`src/rtl/mem_access_if.sv`:
```
// Request/response and data-memory bundle for the MEM-stage load/store unit.
// The master side is the pipeline plus memory; the slave side is mem_access_unit.
// Direction and reset behaviour are defined by the unit. The interface is wires only.
interface mem_access_if #(
  parameter int WORD_LEN = 32
);
  // pipeline request
  logic                req_valid;
  logic                req_ready;
  logic                req_we;
  logic [1:0]          req_size;
  logic                req_signed;
  logic [WORD_LEN-1:0] req_addr;
  logic [WORD_LEN-1:0] req_wdata;
  // completion
  logic                rsp_valid;
  logic [WORD_LEN-1:0] rsp_rdata;
  logic [1:0]          rsp_fault;
  // word-indexed data memory
  logic                mem_write_en;
  logic                mem_read_en;
  logic [WORD_LEN-1:0] mem_address;
  logic [WORD_LEN-1:0] mem_data_in;
  logic [WORD_LEN-1:0] mem_data_out;

  modport master (
    output req_valid, req_we, req_size, req_signed, req_addr, req_wdata, mem_data_out,
    input  req_ready, rsp_valid, rsp_rdata, rsp_fault,
           mem_write_en, mem_read_en, mem_address, mem_data_in
  );

  modport slave (
    input  req_valid, req_we, req_size, req_signed, req_addr, req_wdata, mem_data_out,
    output req_ready, rsp_valid, rsp_rdata, rsp_fault,
           mem_write_en, mem_read_en, mem_address, mem_data_in
  );
endinterface

```
`src/rtl/mem_access_unit.sv`:
```
// Load/store front end: byte/half/word requests to word memory accesses, with RMW for sub-word stores.
// Latency to rsp_valid after accept: fault 1, word store 2, load 3, sub-word store 4 cycles.
// One request in flight; req_ready only in IDLE, so a held request waits until the unit is free.
module mem_access_unit #(
  parameter int WORD_LEN  = 32,
  parameter int MEM_WORDS = 1024
) (
  input  logic        clk,
  input  logic        reset,   // asynchronous, active low
  mem_access_if.slave bus
);

  localparam logic [1:0] SZ_BYTE = 2'b00;
  localparam logic [1:0] SZ_HALF = 2'b01;
  localparam logic [1:0] SZ_WORD = 2'b10;

  localparam logic [1:0] F_OK    = 2'b00;
  localparam logic [1:0] F_ALIGN = 2'b01;
  localparam logic [1:0] F_RANGE = 2'b10;
  localparam logic [1:0] F_SIZE  = 2'b11;

  typedef enum logic [2:0] {
    S_IDLE,
    S_READ,
    S_WAIT,
    S_WRITE,
    S_RESP
  } state_t;

  state_t state, state_nxt;

  logic                we_q;
  logic [1:0]          size_q;
  logic                signed_q;
  logic [WORD_LEN-1:0] addr_q;
  logic [WORD_LEN-1:0] word_q;   // store word, or merged word for a sub-word store

  logic                accept;
  logic [1:0]          fault_now;

  // Replace only the addressed lane(s) of the old word; untouched bytes survive exactly.
  function automatic logic [WORD_LEN-1:0] merge_lane(
    input logic [WORD_LEN-1:0] old_word,
    input logic [WORD_LEN-1:0] wdata,
    input logic [1:0]          size,
    input logic [1:0]          off
  );
    logic [WORD_LEN-1:0] m;
    m = old_word;
    case (size)
      SZ_BYTE: m[{off, 3'b000} +: 8]        = wdata[7:0];
      SZ_HALF: m[{off[1], 4'b0000} +: 16]   = wdata[15:0];
      default: m                            = wdata;
    endcase
    return m;
  endfunction

  // Shift the addressed lane down to bit 0 and extend it.
  function automatic logic [WORD_LEN-1:0] extract_lane(
    input logic [WORD_LEN-1:0] raw,
    input logic [1:0]          size,
    input logic                sgn,
    input logic [1:0]          off
  );
    logic [7:0]  b;
    logic [15:0] h;
    logic [WORD_LEN-1:0] r;
    b = raw[{off, 3'b000} +: 8];
    h = raw[{off[1], 4'b0000} +: 16];
    case (size)
      SZ_BYTE: r = sgn ? {{(WORD_LEN-8){b[7]}}, b}   : {{(WORD_LEN-8){1'b0}}, b};
      SZ_HALF: r = sgn ? {{(WORD_LEN-16){h[15]}}, h} : {{(WORD_LEN-16){1'b0}}, h};
      default: r = raw;
    endcase
    return r;
  endfunction

  // Fault classification of the incoming request, highest priority first.
  always_comb begin
    fault_now = F_OK;
    if (bus.req_size == F_SIZE) begin
      fault_now = F_SIZE;
    end else if ((bus.req_size == SZ_HALF && bus.req_addr[0]) ||
                 (bus.req_size == SZ_WORD && bus.req_addr[1:0] != 2'b00)) begin
      fault_now = F_ALIGN;
    end else if ({2'b00, bus.req_addr[WORD_LEN-1:2]} >= WORD_LEN'(MEM_WORDS)) begin
      fault_now = F_RANGE;
    end
  end

  assign accept = bus.req_valid && bus.req_ready;

  // State register; reset abandons any access in progress.
  always_ff @(posedge clk or negedge reset) begin
    if (!reset) state <= S_IDLE;
    else        state <= state_nxt;
  end

  // Next-state selection and state-decoded handshake/memory outputs.
  always_comb begin
    state_nxt        = state;
    bus.req_ready    = 1'b0;
    bus.rsp_valid    = 1'b0;
    bus.mem_read_en  = 1'b0;
    bus.mem_write_en = 1'b0;
    bus.mem_address  = '0;
    bus.mem_data_in  = '0;
    case (state)
      S_IDLE: begin
        bus.req_ready = reset;
        if (accept) begin
          if (fault_now != F_OK)                          state_nxt = S_RESP;
          else if (bus.req_we && bus.req_size == SZ_WORD) state_nxt = S_WRITE;
          else                                            state_nxt = S_READ;
        end
      end
      S_READ: begin
        bus.mem_read_en = 1'b1;
        bus.mem_address = {2'b00, addr_q[WORD_LEN-1:2]};
        state_nxt       = S_WAIT;
      end
      S_WAIT: begin
        state_nxt = we_q ? S_WRITE : S_RESP;
      end
      S_WRITE: begin
        bus.mem_write_en = 1'b1;
        bus.mem_address  = {2'b00, addr_q[WORD_LEN-1:2]};
        bus.mem_data_in  = word_q;
        state_nxt        = S_RESP;
      end
      S_RESP: begin
        bus.rsp_valid = 1'b1;
        state_nxt     = S_IDLE;
      end
      default: state_nxt = S_IDLE;
    endcase
  end

  // Request latch, RMW merge and registered response payload.
  always_ff @(posedge clk or negedge reset) begin
    if (!reset) begin
      we_q          <= 1'b0;
      size_q        <= 2'b00;
      signed_q      <= 1'b0;
      addr_q        <= '0;
      word_q        <= '0;
      bus.rsp_rdata <= '0;
      bus.rsp_fault <= F_OK;
    end else begin
      case (state)
        S_IDLE: begin
          if (accept) begin
            we_q     <= bus.req_we;
            size_q   <= bus.req_size;
            signed_q <= bus.req_signed;
            addr_q   <= bus.req_addr;
            word_q   <= bus.req_wdata;
            if (fault_now != F_OK) begin
              bus.rsp_rdata <= '0;
              bus.rsp_fault <= fault_now;
            end
          end
        end
        S_WAIT: begin
          if (we_q) begin
            word_q <= merge_lane(bus.mem_data_out, word_q, size_q, addr_q[1:0]);
          end else begin
            bus.rsp_rdata <= extract_lane(bus.mem_data_out, size_q, signed_q, addr_q[1:0]);
            bus.rsp_fault <= F_OK;
          end
        end
        S_WRITE: begin
          bus.rsp_rdata <= '0;
          bus.rsp_fault <= F_OK;
        end
        default: ;
      endcase
    end
  end

endmodule

```
`src/flat_wrapper.sv`:
```
// flat-port wrapper written by rule: the top's interface ports become plain ports
module mem_access_unit_flat 
#(
  parameter int WORD_LEN  = 32,
  parameter int MEM_WORDS = 1024
)
  (clk, reset, bus_req_valid, bus_req_we, bus_req_size, bus_req_signed, bus_req_addr, bus_req_wdata, bus_mem_data_out, bus_req_ready, bus_rsp_valid, bus_rsp_rdata, bus_rsp_fault, bus_mem_write_en, bus_mem_read_en, bus_mem_address, bus_mem_data_in);
  mem_access_if #(.WORD_LEN(WORD_LEN)) bus_i ();
  input  logic clk;
  input  logic reset;
  input wire logic [$bits(bus_i.req_valid)-1:0] bus_req_valid;
  input wire logic [$bits(bus_i.req_we)-1:0] bus_req_we;
  input wire logic [$bits(bus_i.req_size)-1:0] bus_req_size;
  input wire logic [$bits(bus_i.req_signed)-1:0] bus_req_signed;
  input wire logic [$bits(bus_i.req_addr)-1:0] bus_req_addr;
  input wire logic [$bits(bus_i.req_wdata)-1:0] bus_req_wdata;
  input wire logic [$bits(bus_i.mem_data_out)-1:0] bus_mem_data_out;
  output wire logic [$bits(bus_i.req_ready)-1:0] bus_req_ready;
  output wire logic [$bits(bus_i.rsp_valid)-1:0] bus_rsp_valid;
  output wire logic [$bits(bus_i.rsp_rdata)-1:0] bus_rsp_rdata;
  output wire logic [$bits(bus_i.rsp_fault)-1:0] bus_rsp_fault;
  output wire logic [$bits(bus_i.mem_write_en)-1:0] bus_mem_write_en;
  output wire logic [$bits(bus_i.mem_read_en)-1:0] bus_mem_read_en;
  output wire logic [$bits(bus_i.mem_address)-1:0] bus_mem_address;
  output wire logic [$bits(bus_i.mem_data_in)-1:0] bus_mem_data_in;
  assign bus_i.req_valid = bus_req_valid;
  assign bus_i.req_we = bus_req_we;
  assign bus_i.req_size = bus_req_size;
  assign bus_i.req_signed = bus_req_signed;
  assign bus_i.req_addr = bus_req_addr;
  assign bus_i.req_wdata = bus_req_wdata;
  assign bus_i.mem_data_out = bus_mem_data_out;
  assign bus_req_ready = bus_i.req_ready;
  assign bus_rsp_valid = bus_i.rsp_valid;
  assign bus_rsp_rdata = bus_i.rsp_rdata;
  assign bus_rsp_fault = bus_i.rsp_fault;
  assign bus_mem_write_en = bus_i.mem_write_en;
  assign bus_mem_read_en = bus_i.mem_read_en;
  assign bus_mem_address = bus_i.mem_address;
  assign bus_mem_data_in = bus_i.mem_data_in;
  mem_access_unit #(.WORD_LEN(WORD_LEN), .MEM_WORDS(MEM_WORDS)) u_core (.clk(clk), .reset(reset), .bus(bus_i));
endmodule
```
`config.mk`:
```
export PLATFORM = ihp-sg13g2
export DESIGN_NAME = mem_access_unit_flat
export DESIGN_NICKNAME = d
export VERILOG_FILES = /design/src/rtl/mem_access_if.sv /design/src/rtl/mem_access_unit.sv /design/src/flat_wrapper.sv
export SDC_FILE = /design/constraint.sdc
export NUM_CORES = 1
export LEC_CHECK = 0
export BUFFER_PORTS_ARGS = -buffer_cell sg13g2_buf_4
export CORE_UTILIZATION = 30
export CTS_BUF_LIST = sg13g2_buf_2 sg13g2_buf_4 sg13g2_buf_8
export DETAILED_ROUTE_END_ITERATION = 7
export GPL_ROUTABILITY_DRIVEN = 1
export GPL_TIMING_DRIVEN = 0
export SLEW_MARGIN = 20
export SYNTH_ARGS = -nofsm -noshare
export SYNTH_HDL_FRONTEND = slang
export SYNTH_SLANG_ARGS = --single-unit
```
`constraint.sdc`:
```
create_clock -name clk -period 3.9 [get_ports clk]
set_clock_uncertainty 0.15 [all_clocks]
set_input_delay 1.17 -clock clk [delete_from_list [all_inputs] [get_ports clk]]
set_output_delay 1.17 -clock clk [all_outputs]
set_load 0.02 [all_outputs]
```
`ihp-sg13g2_excerpts/config.mk`:
```
# Excerpt of ihp-sg13g2/config.mk
# The design's config.mk overrides what is set with ?=.
export DONT_USE_CELLS += \
sg13g2_lgcp_1 \
sg13g2_sighold \
sg13g2_slgcp_1 \
sg13g2_dfrbp_2
export IO_PLACER_V ?= Metal2
export IO_PLACER_H ?= Metal3
export MIN_ROUTING_LAYER    ?= Metal2
export MAX_ROUTING_LAYER    ?= Metal5
```
`ihp-sg13g2_excerpts/tech.lef`:
```
# Excerpt of ihp-sg13g2/lef/sg13g2_tech.lef
LAYER Metal2
  TYPE ROUTING ;
  DIRECTION VERTICAL ;
  PITCH 0.48 ;
  WIDTH 0.20 ;
END Metal2
LAYER Metal3
  TYPE ROUTING ;
  DIRECTION HORIZONTAL ;
  PITCH 0.42 ;
  WIDTH 0.20 ;
END Metal3
LAYER Metal4
  TYPE ROUTING ;
  DIRECTION VERTICAL ;
  PITCH 0.48 ;
  WIDTH 0.20 ;
END Metal4
LAYER Metal5
  TYPE ROUTING ;
  DIRECTION HORIZONTAL ;
  PITCH 0.42 ;
  WIDTH 0.20 ;
END Metal5
# Excerpt of ihp-sg13g2/lef/sg13g2_stdcell.lef
SITE CoreSite
  CLASS CORE ;
  SIZE 0.48 BY 3.78 ;
END CoreSite
```
`ihp-sg13g2_excerpts/setRC.tcl`:
```
# Excerpt of ihp-sg13g2/setRC.tcl
# kohm/um and pF/um, for estimates until the routed wires are extracted.
set_layer_rc -layer Metal2 -resistance 2.53519E-03 -capacitance 1.69121E-04
set_layer_rc -layer Metal3 -resistance 1.54329E-03 -capacitance 1.82832E-04
set_layer_rc -layer Metal4 -resistance 6.31424E-04 -capacitance 1.66454E-04
set_layer_rc -layer Metal5 -resistance 6.84051E-04 -capacitance 8.57431E-05
set_wire_rc -signal -resistance 2.07259E-03 -capacitance 1.73072E-04
set_wire_rc -clock -resistance 2.48603E-03 -capacitance 1.44812E-04
```
`ihp-sg13g2_excerpts/cells.lib`:
```
/* Parts of the Liberty data used for synthesis and timing (excerpt, values as in the source). It
   holds, for a selection of cell families, the type with the most total area after synthesis of the
   first run. It also covers part of the worst setup path after layout of the first run. Delay
   tables are given for some arcs of that path, cut to the rows and columns near its slews and
   loads. Further tables are examples, with their first few index points only. Everything else is
   left out. */
/* ihp-sg13g2/lib/sg13g2_stdcell_typ_1p20V_25C.lib */
library (sg13g2_stdcell_typ_1p20V_25C) {
  delay_model : table_lookup;
  capacitive_load_unit (1,pf);
  leakage_power_unit : "1pW";
  time_unit : "1ns";
  voltage_unit : "1V";
  input_threshold_pct_fall : 50;
  input_threshold_pct_rise : 50;
  nom_temperature : 25;
  nom_voltage : 1.2;
  output_threshold_pct_fall : 50;
  output_threshold_pct_rise : 50;
  slew_lower_threshold_pct_fall : 20;
  slew_lower_threshold_pct_rise : 20;
  slew_upper_threshold_pct_fall : 80;
  slew_upper_threshold_pct_rise : 80;
  operating_conditions (sg13g2_stdcell_typ_1p20V_25C) {
    process : 1;
    temperature : 25;
    voltage : 1.2;
  }
  lu_table_template (TIMING_DELAY_7x7ds1) {
    variable_1 : input_net_transition;
    variable_2 : total_output_net_capacitance;
  }
  power_lut_template (passive_POWER_7x1ds1) {
    variable_1 : input_transition_time;
  }
  cell (sg13g2_a21o_1) {
    area : 12.7008;
    cell_leakage_power : 158.296;
    pin (X) {
      direction : "output";
      function : "((A1*A2)+B1)";
      max_capacitance : 0.3;
    }
    pin (A1) {
      direction : "input";
      capacitance : 0.00271758;
    }
    pin (A2) {
      direction : "input";
      capacitance : 0.00280734;
    }
    pin (B1) {
      direction : "input";
      capacitance : 0.00263163;
    }
  }
  cell (sg13g2_and2_1) {
    area : 9.072;
    cell_leakage_power : 137.61;
    pin (X) {
      direction : "output";
      function : "(A*B)";
      max_capacitance : 0.3;
      timing () {
        related_pin : "A";
        timing_sense : positive_unate;
        timing_type : combinational;
        cell_rise (TIMING_DELAY_7x7ds1) {
          index_1 ("0.174, 0.3294");
          index_2 ("0.001, 0.0234");
          values ( \
            "0.119611, 0.190195", \
            "0.149466, 0.222967" \
          );
        }
      }
    }
    pin (A) {
      direction : "input";
      capacitance : 0.00254256;
    }
    pin (B) {
      direction : "input";
      capacitance : 0.00253612;
    }
  }
  cell (sg13g2_buf_1) {
    area : 7.2576;
    pin (X) {
      direction : "output";
      function : "A";
      max_capacitance : 0.3;
      timing () {
        related_pin : "A";
        timing_sense : positive_unate;
        timing_type : combinational;
        cell_rise (TIMING_DELAY_7x7ds1) {
          index_1 ("0.0186, 0.0966, 0.174, 0.3294, 0.6408");
          index_2 ("0.0234, 0.039, 0.0648");
          values ( \
            "0.115315, 0.158891, 0.230819", \
            "0.149228, 0.192875, 0.26469", \
            "0.170779, 0.214343, 0.286279", \
            "0.202704, 0.246186, 0.317797", \
            "0.249008, 0.292117, 0.363637" \
          );
        }
      }
    }
    pin (A) {
      direction : "input";
      capacitance : 0.00226339;
    }
  }
  cell (sg13g2_buf_4) {
    area : 14.5152;
    pin (X) {
      direction : "output";
      function : "A";
      max_capacitance : 1.2;
      timing () {
        related_pin : "A";
        timing_sense : positive_unate;
        timing_type : combinational;
        cell_rise (TIMING_DELAY_7x7ds1) {
          index_1 ("0.0186, 0.0966, 0.174");
          index_2 ("0.001, 0.0936");
          values ( \
            "0.0708627, 0.146472", \
            "0.112562, 0.189354", \
            "0.142069, 0.221334" \
          );
        }
      }
    }
    pin (A) {
      direction : "input";
      capacitance : 0.00370215;
    }
  }
  cell (sg13g2_dfrbpq_1) {
    area : 48.9888;
    cell_leakage_power : 510.516;
    pin (Q) {
      direction : "output";
      function : "IQ";
      max_capacitance : 0.3;
    }
    pin (CLK) {
      direction : "input";
      capacitance : 0.00276968;
      internal_power () {
        rise_power (passive_POWER_7x1ds1) {
          index_1 ("0.0186, 0.0966, 0.174");
          values ( \
            "0.0110468, 0.0106605, 0.0106869" \
          );
        }
      }
    }
    pin (D) {
      direction : "input";
      capacitance : 0.00141962;
    }
    pin (RESET_B) {
      direction : "input";
      capacitance : 0.00508666;
    }
    ff (IQ,IQN) {
      clear : "RESET_B'";
      clocked_on : "CLK";
      next_state : "D";
    }
  }
  cell (sg13g2_mux2_1) {
    area : 18.144;
    cell_leakage_power : 246.339;
    pin (X) {
      direction : "output";
      function : "(!S*A0)+(S*A1)";
      max_capacitance : 0.3;
    }
    pin (A0) {
      direction : "input";
      capacitance : 0.00278055;
    }
    pin (A1) {
      direction : "input";
      capacitance : 0.00288461;
    }
    pin (S) {
      direction : "input";
      capacitance : 0.00505031;
    }
  }
  cell (sg13g2_nand2_1) {
    area : 7.2576;
    cell_leakage_power : 81.2456;
    pin (Y) {
      direction : "output";
      function : "!(A*B)";
      max_capacitance : 0.3;
    }
    pin (A) {
      direction : "input";
      capacitance : 0.00288593;
    }
    pin (B) {
      direction : "input";
      capacitance : 0.00297812;
    }
  }
}
```
Cells and area after synthesis of the first run, for the excerpt's cell types
instances and area
  cell                           count  area of all instances (um^2)
  dfrbpq_1                       105    5143.8
  mux2_1                         77     1397.1
  and2_1                         57     517.1
  a21o_1                         30     381.0
  nand2_1                        51     370.1
  buf_1                          38     275.8
  buf_4                          7      101.6
  types not in the excerpt (24)  242    2417.5
  all cells                      607    10604.0

Cell delays on the worst setup path of the routed design of the first run
With extracted wires. A load is pins plus wire; the timer also models wire resistance, so a delay can differ from the table's value at that load.

start of the path
  path kind = input -> output
  input arrival = 1.1700 ns

arc by arc
  cell    timing arc  edges       input wire delay (ns)  input transition (ns)  load capacitance (pF)  cell delay (ns)
  buf_4   A->X        rise->rise  0.0001                 0.0001                 0.0044                 0.0637
  buf_1   A->X        rise->rise  0.0000                 0.0215                 0.0445                 0.1746
  buf_1   A->X        rise->rise  0.0008                 0.1861                 0.0315                 0.1956
  buf_1   A->X        rise->rise  0.0000                 0.1349                 0.0336                 0.1879
  buf_1   A->X        rise->rise  0.0002                 0.1429                 0.0561                 0.2531
  and2_1  A->X        rise->rise  0.0008                 0.2330                 0.0044                 0.1418
  buf_4   A->X        rise->rise  0.0000                 0.0384                 0.0271                 0.1026

at the end point
  arrival = 2.2919 ns
  required time = 2.5800 ns
  setup slack = 0.2881 ns

==> out/qor.yml, run 1 <==
antenna_left: 0
setup_ws_ps: 288
fin_util: 0.414
worstSetupStartpoint: "reset"
grt_pass1_vias: 5845
p_per_area_nw_per_um2: 181
yosys_register_bits: 105
cpMostUsedCell: "buf_1"
die_h_um: 223
path_class: "in -> out"
power.leakage_nw: 1370
cp-end-kind: "output port"
drt-pass1-iter-count: 4
ctsResizeCount: 0
critical-path-slowest-cell: "buf_1"
wl_per_cell_um: 36.1
clk_latency_ps: 240
period_needed_ps: 3610
setup-violations-final: 0
layoutNonFillerInstCount: 891
post-cts-setup-buffers: 0
crit_fanout: 8
syn-instance-count: 607
root_buffer: "buf_8"
core-area_um2: 34800
grt_pass1_wl_um: 45800
r2r_start: "u_core.state[2]"
worst_pin_slew_ps: 320
seq_area_um2: 5140
fmaxAchievable_ghz: 0.277
hold_viol: 0
status: "finished with violations"
cts_sinks: 105
startpoint_type: "input port"
dpl.hpwl_um: 27000
slew_headroom: 0.872
drv_cap: 0
final_max_slew_viol_count: 0
synth_cell_types: 31
syn_area_um2: 10600
area_growth_pct: 35.8
gp_congestion: 0.525
drive_above_1_share: 0.275
layout_commonest_cell: "buf_4"
postSynthAreaPerCell_um2: 17.5
rsz0062_at_grt: "no"
fill_cells: 2155
route.detailed.drc: 0
grt_antenna_before_repair: 0
grt_overflow: 0
crit_arrival_ps: 2290
yosysSeqAreaShare: 0.485
tns_ps: 0
design_power_total_w: 0.00261
pre_cts_ws_ps: 262
clockBufferDepth: 2
drtIter0Drc: 304
port_buffers: 202
num_antenna_cells: 0
initial_core_util: 0.305
dp_cells: 867
ys_warn_count: 1
slowest_delay_ps: 250
final_nets: 989
multiInputGateArea_um2: 4820
grtUsageTotal: 0.0859
rows: 49
vias: 5501
ir_drop_uv: 2260
cts_hold_buf: 0
die_w_um: 223
cts_tree: "done"
cp_cell_sequence: "buf_4 -> buf_1 -> buf_1 -> buf_1 -> buf_1 -> and2_1 -> buf_4"
finalCritPeriodShare: 0.926
final_cell_mix: "buf_4 (209), dfrbpq_1 (105), buf_1 (95)"
via_per_inst: 6.17
violations: "fanout limit"
finalWirelength_um: 32100
cts_buffers: 17
nWellTaps: 0
hp-class: "reg -> reg"
drv_fanout: 1
dieArea_um2: 49700
io_pins: 205
grt_max_degree: 17
worstPathRequired_ps: 2580
clk_pin_slew_worst_paths_ps: 30
cts-htree-levels: 4
worstHoldStart: "u_core.word_q[23]"
## layout make-up
class                   instances  share of cell area
flip-flops and latches        105               0.357
multi-input cells             427               0.335
repair buffers                259               0.232
plain buffers                  58              0.0369
clock buffers                  17              0.0279
inverters                      16             0.00693
clock inverters                 7             0.00265
tie cells                       2             0.00101
## cell usage after synthesis (all sizes together)
master  instances  area (µm²)
a21o           30         381
a21oi          37         336
a221oi          9         131
a22oi          30         325
and2           57         517
and3            1        12.7
and4            2        29.0
buf            58         532
dfrbpq        105        5140
inv            16        99.8
mux2           77        1400
mux4            1        38.1
nand2          52         381
nand2b         14         127
nand3          19         172
nand3b         10         127
nand4          10         109
nor2            7        50.8
nor2b          15         140
nor3           16         167
nor4           10         109
o21ai          28         254
or2             2        18.1
tielo           1        7.26
## path summary, 6_finish.rpt
check / slack, ps / cells past startpoint / endpoint
setup / recovery: 290 / 7 / bus_req_ready
hold / removal: 130 / 2 / u_core.word_q[23]
setup reg to reg: 2030 / 12 / u_core.bus.rsp_rdata[10]
hold reg to reg: 130 / 2 / u_core.word_q[23]
max in group asynchronous: 1690 / 5 / u_core.bus.rsp_fault[0]
min in group asynchronous: 1360 / 3 / u_core.word_q[30]
## cell families after synthesis
logic type             Yosys count  share of synthesized area
and+or+nand+nor                215                      0.185
AOI/OAI and AO/OA              134                      0.135
DFF                            105                      0.485
muxes                           78                      0.135
buffers and inverters           74                     0.0595
other                            1                   0.000684
## metal layers
| metal | wire [µm] | GRT usage | vias up |
|---|---|---|---|
| Metal1 | - | - | 2783 |
| Metal2 | 16400 | 0.210 | 2583 |
| Metal3 | 14500 | 0.139 | 131 |
| Metal4 | 1200 | 0.00150 | 4 |
| Metal5 | 7 | 0 | - |
## power breakdown
part / internal, W / total [W] / switching [W]
clock: 0.000323 / 0.000593 / 0.000269
sequential: 0.00159 / 0.00164 / 0.0000513
combinational: 0.000194 / 0.000376 / 0.000182
total: 0.00211 / 0.00261 / 0.000502
## flip-flops by register name, summed over array words and instances (netlist names)
signal / count
u_core.size_q: 2
u_core.addr_q: 32
u_core.bus.rsp_rdata: 32
u_core.we_q: 1
u_core.signed_q: 1
u_core.state: 3
u_core.word_q: 32
u_core.bus.rsp_fault: 2
## critical path: cells and delay by family
kind | cells | cell delay (ps)
buf+inv | 6 | 970
simple gates | 1 | 140
## through the flow
step                      hold WS, ps  instance area (µm²)
after CTS                         137                14400
final                             135                14400
after floorplan                   111                10600
after global routing              146                14400
after detailed placement          128                14000
after global placement            123                13500
Note: power is estimated with default switching activity, not from simulation.
==> run 2: changes to the inputs <==
Settings changed: CORE_MARGIN set to 20, GPL_TIMING_DRIVEN 0 to 1, SETUP_SLACK_MARGIN set to 0.3.
==> out/qor.yml, run 2 (same netlist as run 1, synthesis figures left out) <==
dpl.hpwl_um: 25400  # was 27000 µm
grt_pass1_vias: 5583  # was 5845
grt_antenna_before_repair: 0  # unchanged
hold_viol: 0  # unchanged
finalCritPeriodShare: 0.735  # was 0.926
reg_top3: "u_core.addr_q: 32 flops, u_core.bus.rsp_rdata: 32 flops, u_core.word_q: 32 flops"  # unchanged
status: "finished with violations"  # unchanged
seq_area_um2: 5140  # unchanged
drv_fanout: 1  # unchanged
root_buffer: "buf_8"  # unchanged
num_antenna_cells: 0  # unchanged
nWellTaps: 0  # unchanged
cp-end-kind: "output port"  # unchanged
die_h_um: 228  # was 223 µm
port_buffers: 202  # unchanged
place_area_um2: 13500  # was 14000 µm²
grt_overflow: 0  # unchanged
period_needed_ps: 2870  # was 3610 ps
clkPwrFrac: 0.228  # was 0.227
worst_pin_slew_ps: 629  # was 320 ps
p_per_area_nw_per_um2: 186  # was 181 nW/µm²
gp_congestion: 0.538  # was 0.525
rows: 49  # unchanged
multiInputGateArea_um2: 4820  # unchanged
final_cell_mix: "buf_4 (202), dfrbpq_1 (105), mux2_1 (77)"  # was buf_4 (209), dfrbpq_1 (105), buf_1 (95)
startpoint_type: "flop"  # was input port
clockBufferDepth: 2  # unchanged
path_class: "reg -> out"  # was in -> out
antenna_left: 0  # unchanged
hp-class: "reg -> reg"  # unchanged
ir_drop_uv: 3440  # was 2260 µV
rsz0062_at_grt: "no"  # unchanged
grt_max_degree: 17  # unchanged
finalWirelength_um: 30300  # was 32100 µm
dieArea_um2: 52000  # was 49700 µm²
cts_hold_buf: 0  # unchanged
layoutNonFillerInstCount: 844  # was 891
tns_ps: 0  # unchanged
fill_cells: 2177  # was 2155
vias: 5274  # was 5501
fmaxAchievable_ghz: 0.349  # was 0.277 GHz
crit_fanout: 8  # unchanged
p_comb_frac: 0.135  # was 0.144
io_pins: 205  # unchanged
pwr-share-seq: 0.637  # was 0.629
r2r_slack_ps: 2010  # was 2030 ps
die_w_um: 228  # was 223 µm
via_per_inst: 6.25  # was 6.17
stdcell_area_um2: 13900  # was 14400 µm²
drt-pass1-iter-count: 5  # was 4
layout_commonest_cell: "buf_4"  # unchanged
crit_arrival_ps: 1550  # was 2290 ps
route.detailed.drc: 0  # unchanged
grtUsageTotal: 0.0775  # was 0.0859
initial_core_util: 0.305  # unchanged
ctsResizeCount: 0  # unchanged
drive_above_1_share: 0.267  # was 0.275
cts_buffers: 17  # unchanged
switching_share: 0.191  # was 0.192
post-cts-setup-buffers: 0  # unchanged
drtIter0Drc: 273  # was 304
violations: "fanout limit"  # unchanged
power.leakage_nw: 1400  # was 1370 nW
wl_per_cell_um: 35.9  # was 36.1 µm
slew_headroom: 0.749  # was 0.872
final_nets: 942  # was 989
grt_pass1_wl_um: 43500  # was 45800 µm
worstPathRequired_ps: 2580  # about the same
area_growth_pct: 31.5  # was 35.8%
cts-htree-levels: 4  # unchanged
cts_sinks: 105  # unchanged
p_int_w: 0.00209  # was 0.00211 W
drv_cap: 0  # unchanged
core-area_um2: 34800  # unchanged
clk_latency_ps: 240  # about the same
power_switching_w: 0.000496  # was 0.000502 W
dp_cells: 820  # was 867
cts_tree: "done"  # unchanged
final_max_slew_viol_count: 0  # unchanged
setup-violations-final: 0  # unchanged
clk_pin_slew_worst_paths_ps: 40  # was 30 ps
==> run 2: changes by cell type in the layout (fill, tap and decap cells not counted), sizes merged <==
cell,delta
buf,-47
==> run 2: worst max-delay path, stage by stage (launching register included) <==
cell      delay, ps
dfrbpq_1        230
inv_1           170
nor2_1          310
buf_1           190
buf_1           170
and2_1          130
buf_4           100
==> run 2: cell type report <==
cell class,instances,share of cell area
clock buffer,17,0.0288
multi-input combinational,427,0.346
tie,2,0.00104
timing repair buffer,270,0.246
clock inverter,7,0.00273
sequential,105,0.369
inverter,16,0.00716
==> run 2: final timing paths <==
path                              startpoint                       end  depth (start not counted)
min reg2reg                u_core.word_q[20]         u_core.word_q[20]                          2
max reg2reg                  u_core.state[1]  u_core.bus.rsp_rdata[18]                          7
max                          u_core.state[0]       bus_mem_address[13]                          6
max in group asynchronous              reset  u_core.bus.rsp_rdata[24]                          6
min                        u_core.word_q[20]         u_core.word_q[20]                          2
min in group asynchronous              reset         u_core.word_q[12]                          1
==> run 2: per-stage QoR <==
step / power, W / hold slack (ps) / util / setup slack [ps]
6_report: 0.00259 / 129 / 0.401 / 1030
5_1_grt: 0.00268 / 155 / 0.401 / 808
4_1_cts: 0.00260 / 135 / 0.401 / 958
3_5_place_dp: 0.00201 / 125 / 0.389 / 735
3_3_place_gp: 0.00201 / 123 / 0.389 / 796
2_1_floorplan: 0.00186 / 111 / - / 1290
==> run 2: per-layer routing <==
metal	wire length [µm]	up-vias	global-route usage
Metal4	875	4	0.000340
Metal3	13700	138	0.125
Metal5	21	-	0
Metal2	15600	2440	0.192
Metal1	-	2692	-
==> run 2: power by group through the flow <==
stage	Sequential, W	Clock, W	Combinational, W
after floorplan	0.00164	0	0.000217
after global placement	0.00166	0	0.000343
after detailed placement	0.00166	0	0.000345
after CTS	0.00165	0.000603	0.000347
after global routing	0.00166	0.000635	0.000382
final	0.00165	0.000592	0.000350
==> run 3: changes to the inputs <==
Settings changed: ABC_AREA set to 1.
Clock period 3.9 ns to 2.6 ns, I/O delays scaled along.
==> out/qor.yml, run 3 <==
hold_path_depth: 2  # unchanged
die_w_um: 232  # was 228 µm
finalCritPeriodShare: 0.808
route.metal3.wl_um: 14800  # was 13700 µm
period_needed_ps: 2100
worstPathRequired_ps: 1670  # was 2580 ps
grt_overflow: 0  # unchanged
wl_per_cell_um: 30.6  # was 35.9 µm
pre_cts_ws_ps: 291  # was 735 ps
hold_ws_ps: 145  # was 129 ps
nWellTaps: 0  # unchanged
crit_fanout: 8  # unchanged
drt-metal2-wl_um: 15600  # about the same
synth_ff_type: "dfrbpq_1"  # unchanged
rsz0062_at_grt: "no"  # unchanged
layoutNonFillerInstCount: 1022  # was 844
dpl.hpwl_um: 26800  # was 25400 µm
dieArea_um2: 53900  # was 52000 µm²
final_nets: 1120  # was 942
die_h_um: 232  # was 228 µm
r2r_slack_ps: 940  # was 2010 ps
initial_core_util: 0.305  # about the same
num_antenna_cells: 0  # unchanged
grt_pass1_wl_um: 46100  # was 43500 µm
drv_cap: 0  # unchanged
final_max_slew_viol_count: 0  # unchanged
ys_top_cells_by_area: "dfrbpq_1 (46%), nand2_1 (12%), mux2_1 (5.9%)"  # was dfrbpq_1 (49%), mux2_1 (13%), and2_1 (4.9%)
synth_top_area_cell: "dfrbpq_1"  # unchanged
power.leakage_nw: 1450  # was 1400 nW
drt-pass1-iter-count: 5  # unchanged
violations: "fanout limit"  # unchanged
setup_ws_ps: 498  # was 1030 ps
yosysSeqAreaShare: 0.464  # was 0.485
cts_sinks: 105  # unchanged
drtIter0Drc: 314  # was 273
crit_arrival_ps: 1170  # was 1550 ps
p_per_area_nw_per_um2: 267  # was 186 nW/µm²
grt_antenna_before_repair: 0  # unchanged
reg_top3: "u_core.addr_q: 32 flops, u_core.bus.rsp_rdata: 32 flops, u_core.word_q: 32 flops"  # unchanged
clk_latency_ps: 230  # was 240 ps
final_cell_mix: "buf_4 (203), nand2_1 (187), dfrbpq_1 (105)"  # was buf_4 (202), dfrbpq_1 (105), mux2_1 (77)
area_growth_pct: 31.2  # was 31.5%
vias: 5788  # was 5274
antenna_left: 0  # unchanged
fill_cells: 2325  # was 2177
rows: 50  # was 49
finalWirelength_um: 31200  # was 30300 µm
ys_warn_count: 1  # unchanged
clk_pin_slew_worst_paths_ps: 30  # was 40 ps
yosys_register_bits: 105  # unchanged
fmaxAchievable_ghz: 0.476
root_buffer: "buf_8"  # unchanged
cts_tree: "done"  # unchanged
layout_commonest_cell: "buf_4"  # unchanged
yosys.cell_count.top_type: "nand2_1"  # was dfrbpq_1
hold_viol: 0  # unchanged
synth_top_area_frac: 0.464  # was 0.485
gp_congestion: 0.576  # was 0.538
cts_buffers: 17  # unchanged
slew_headroom: 0.756  # was 0.749
status: "finished with violations"  # unchanged
core-area_um2: 36300  # was 34800 µm²
startpoint_type: "flop"  # unchanged
via_per_inst: 5.66  # was 6.25
cts-htree-levels: 4  # unchanged
route.detailed.drc: 0  # unchanged
synth_cell_types: 29  # was 31
setup-violations-final: 0  # unchanged
path_class: "reg -> out"  # unchanged
syn_area_um2: 11100  # was 10600 µm²
io_pins: 205  # unchanged
dr_wl_metal4_um: 791  # was 875 µm
synth_top_cells_by_count: "nand2_1 (188), dfrbpq_1 (105), nor2_1 (77), inv_1 (59), a21oi_1 (58)"  # was dfrbpq_1 (105), mux2_1 (77), and2_1 (57), nand2_1 (51), buf_1 (38)
worst_pin_slew_ps: 612  # was 629 ps
drv_fanout: 1  # unchanged
postSynthAreaPerCell_um2: 14.5  # was 17.5 µm²
hp-class: "reg -> reg"  # unchanged
cp-end-kind: "output port"  # unchanged
rr_worst_depth: 9  # was 7
drive_above_1_share: 0.248  # was 0.267
grt_max_degree: 17  # unchanged
ir_drop_uv: 6230  # was 3440 µV
clockBufferDepth: 2  # unchanged
grt_pass1_vias: 6133  # was 5583
tns_ps: 0  # unchanged
syn-instance-count: 763  # was 607
port_buffers: 202  # unchanged
grtUsageTotal: 0.0774  # was 0.0775
dp_cells: 998  # was 820
run 3: cell families after synthesis:
logic type / count (synthesis) / share of synthesized area
AOI/OAI and AO/OA: 142 / 0.127
muxes: 36 / 0.0590
buffers and inverters: 112 / 0.0868
and+or+nand+nor: 367 / 0.262
DFF: 105 / 0.464
other: 1 / 0.000655
run 3: metal layers:
metal,part of all wire,vias up,GRT usage
Metal5,0,-,0
Metal4,0.025,0,0
Metal3,0.47,96,0.132
Metal2,0.50,2620,0.183
Metal1,-,3072,-
run 3: cell type report:
class	count	area, µm²	area share
clock inverters	7	38.1	0.00262
inverters	64	374	0.0257
repair buffers	282	3590	0.247
clock buffers	17	401	0.0276
tie cells	2	14.5	0.000999
flip-flops and latches	105	5140	0.354
multi-input cells	545	4970	0.342
run 3: path summary, 6_finish.rpt:
kind,from,end
setup / recovery,u_core.state[2],bus_mem_address[23]
hold / removal,u_core.bus.rsp_rdata[31],u_core.bus.rsp_rdata[31]
setup reg to reg,u_core.state[1],u_core.bus.rsp_rdata[27]
hold reg to reg,u_core.bus.rsp_rdata[31],u_core.bus.rsp_rdata[31]
max in group asynchronous,reset,u_core.bus.rsp_rdata[27]
min in group asynchronous,reset,u_core.addr_q[13]
run 3: report_power, final:
| group | total (W) | internal (W) | switching [W] |
|---|---|---|---|
| clock network | 0.000893 | 0.000485 | 0.000407 |
| registers | 0.00244 | 0.00237 | 0.0000662 |
| logic | 0.000551 | 0.000277 | 0.000274 |
| total | 0.00388 | 0.00313 | 0.000747 |
run 3: per-stage QoR:
| stage | power, W | util | area (µm²) |
|---|---|---|---|
| finish | 0.00388 | 0.401 | 14500 |
| global route | 0.00403 | 0.401 | 14500 |
| CTS | 0.00391 | 0.400 | 14500 |
| detailed placement | 0.00301 | 0.388 | 14100 |
| global placement | 0.00301 | 0.388 | 14100 |
| floorplan | 0.00279 | - | 11100 |
run 3: repair_timing:
item / CTS / global route
gates cloned: 0 / 0
endpoints found under the setup margin: 22 / 36
gates resized for setup: 1 / 4
setup buffers: 0 / 0
hold buffers: 0 / 0
run 3: critical path, cell delays in order, from the launching register on:
cell and delay (ps):
dfrbpq_1 180, inv_1 60, nand2_2 100, buf_2 130
buf_1 140, buf_2 130, nor2b_1 80, buf_4 120
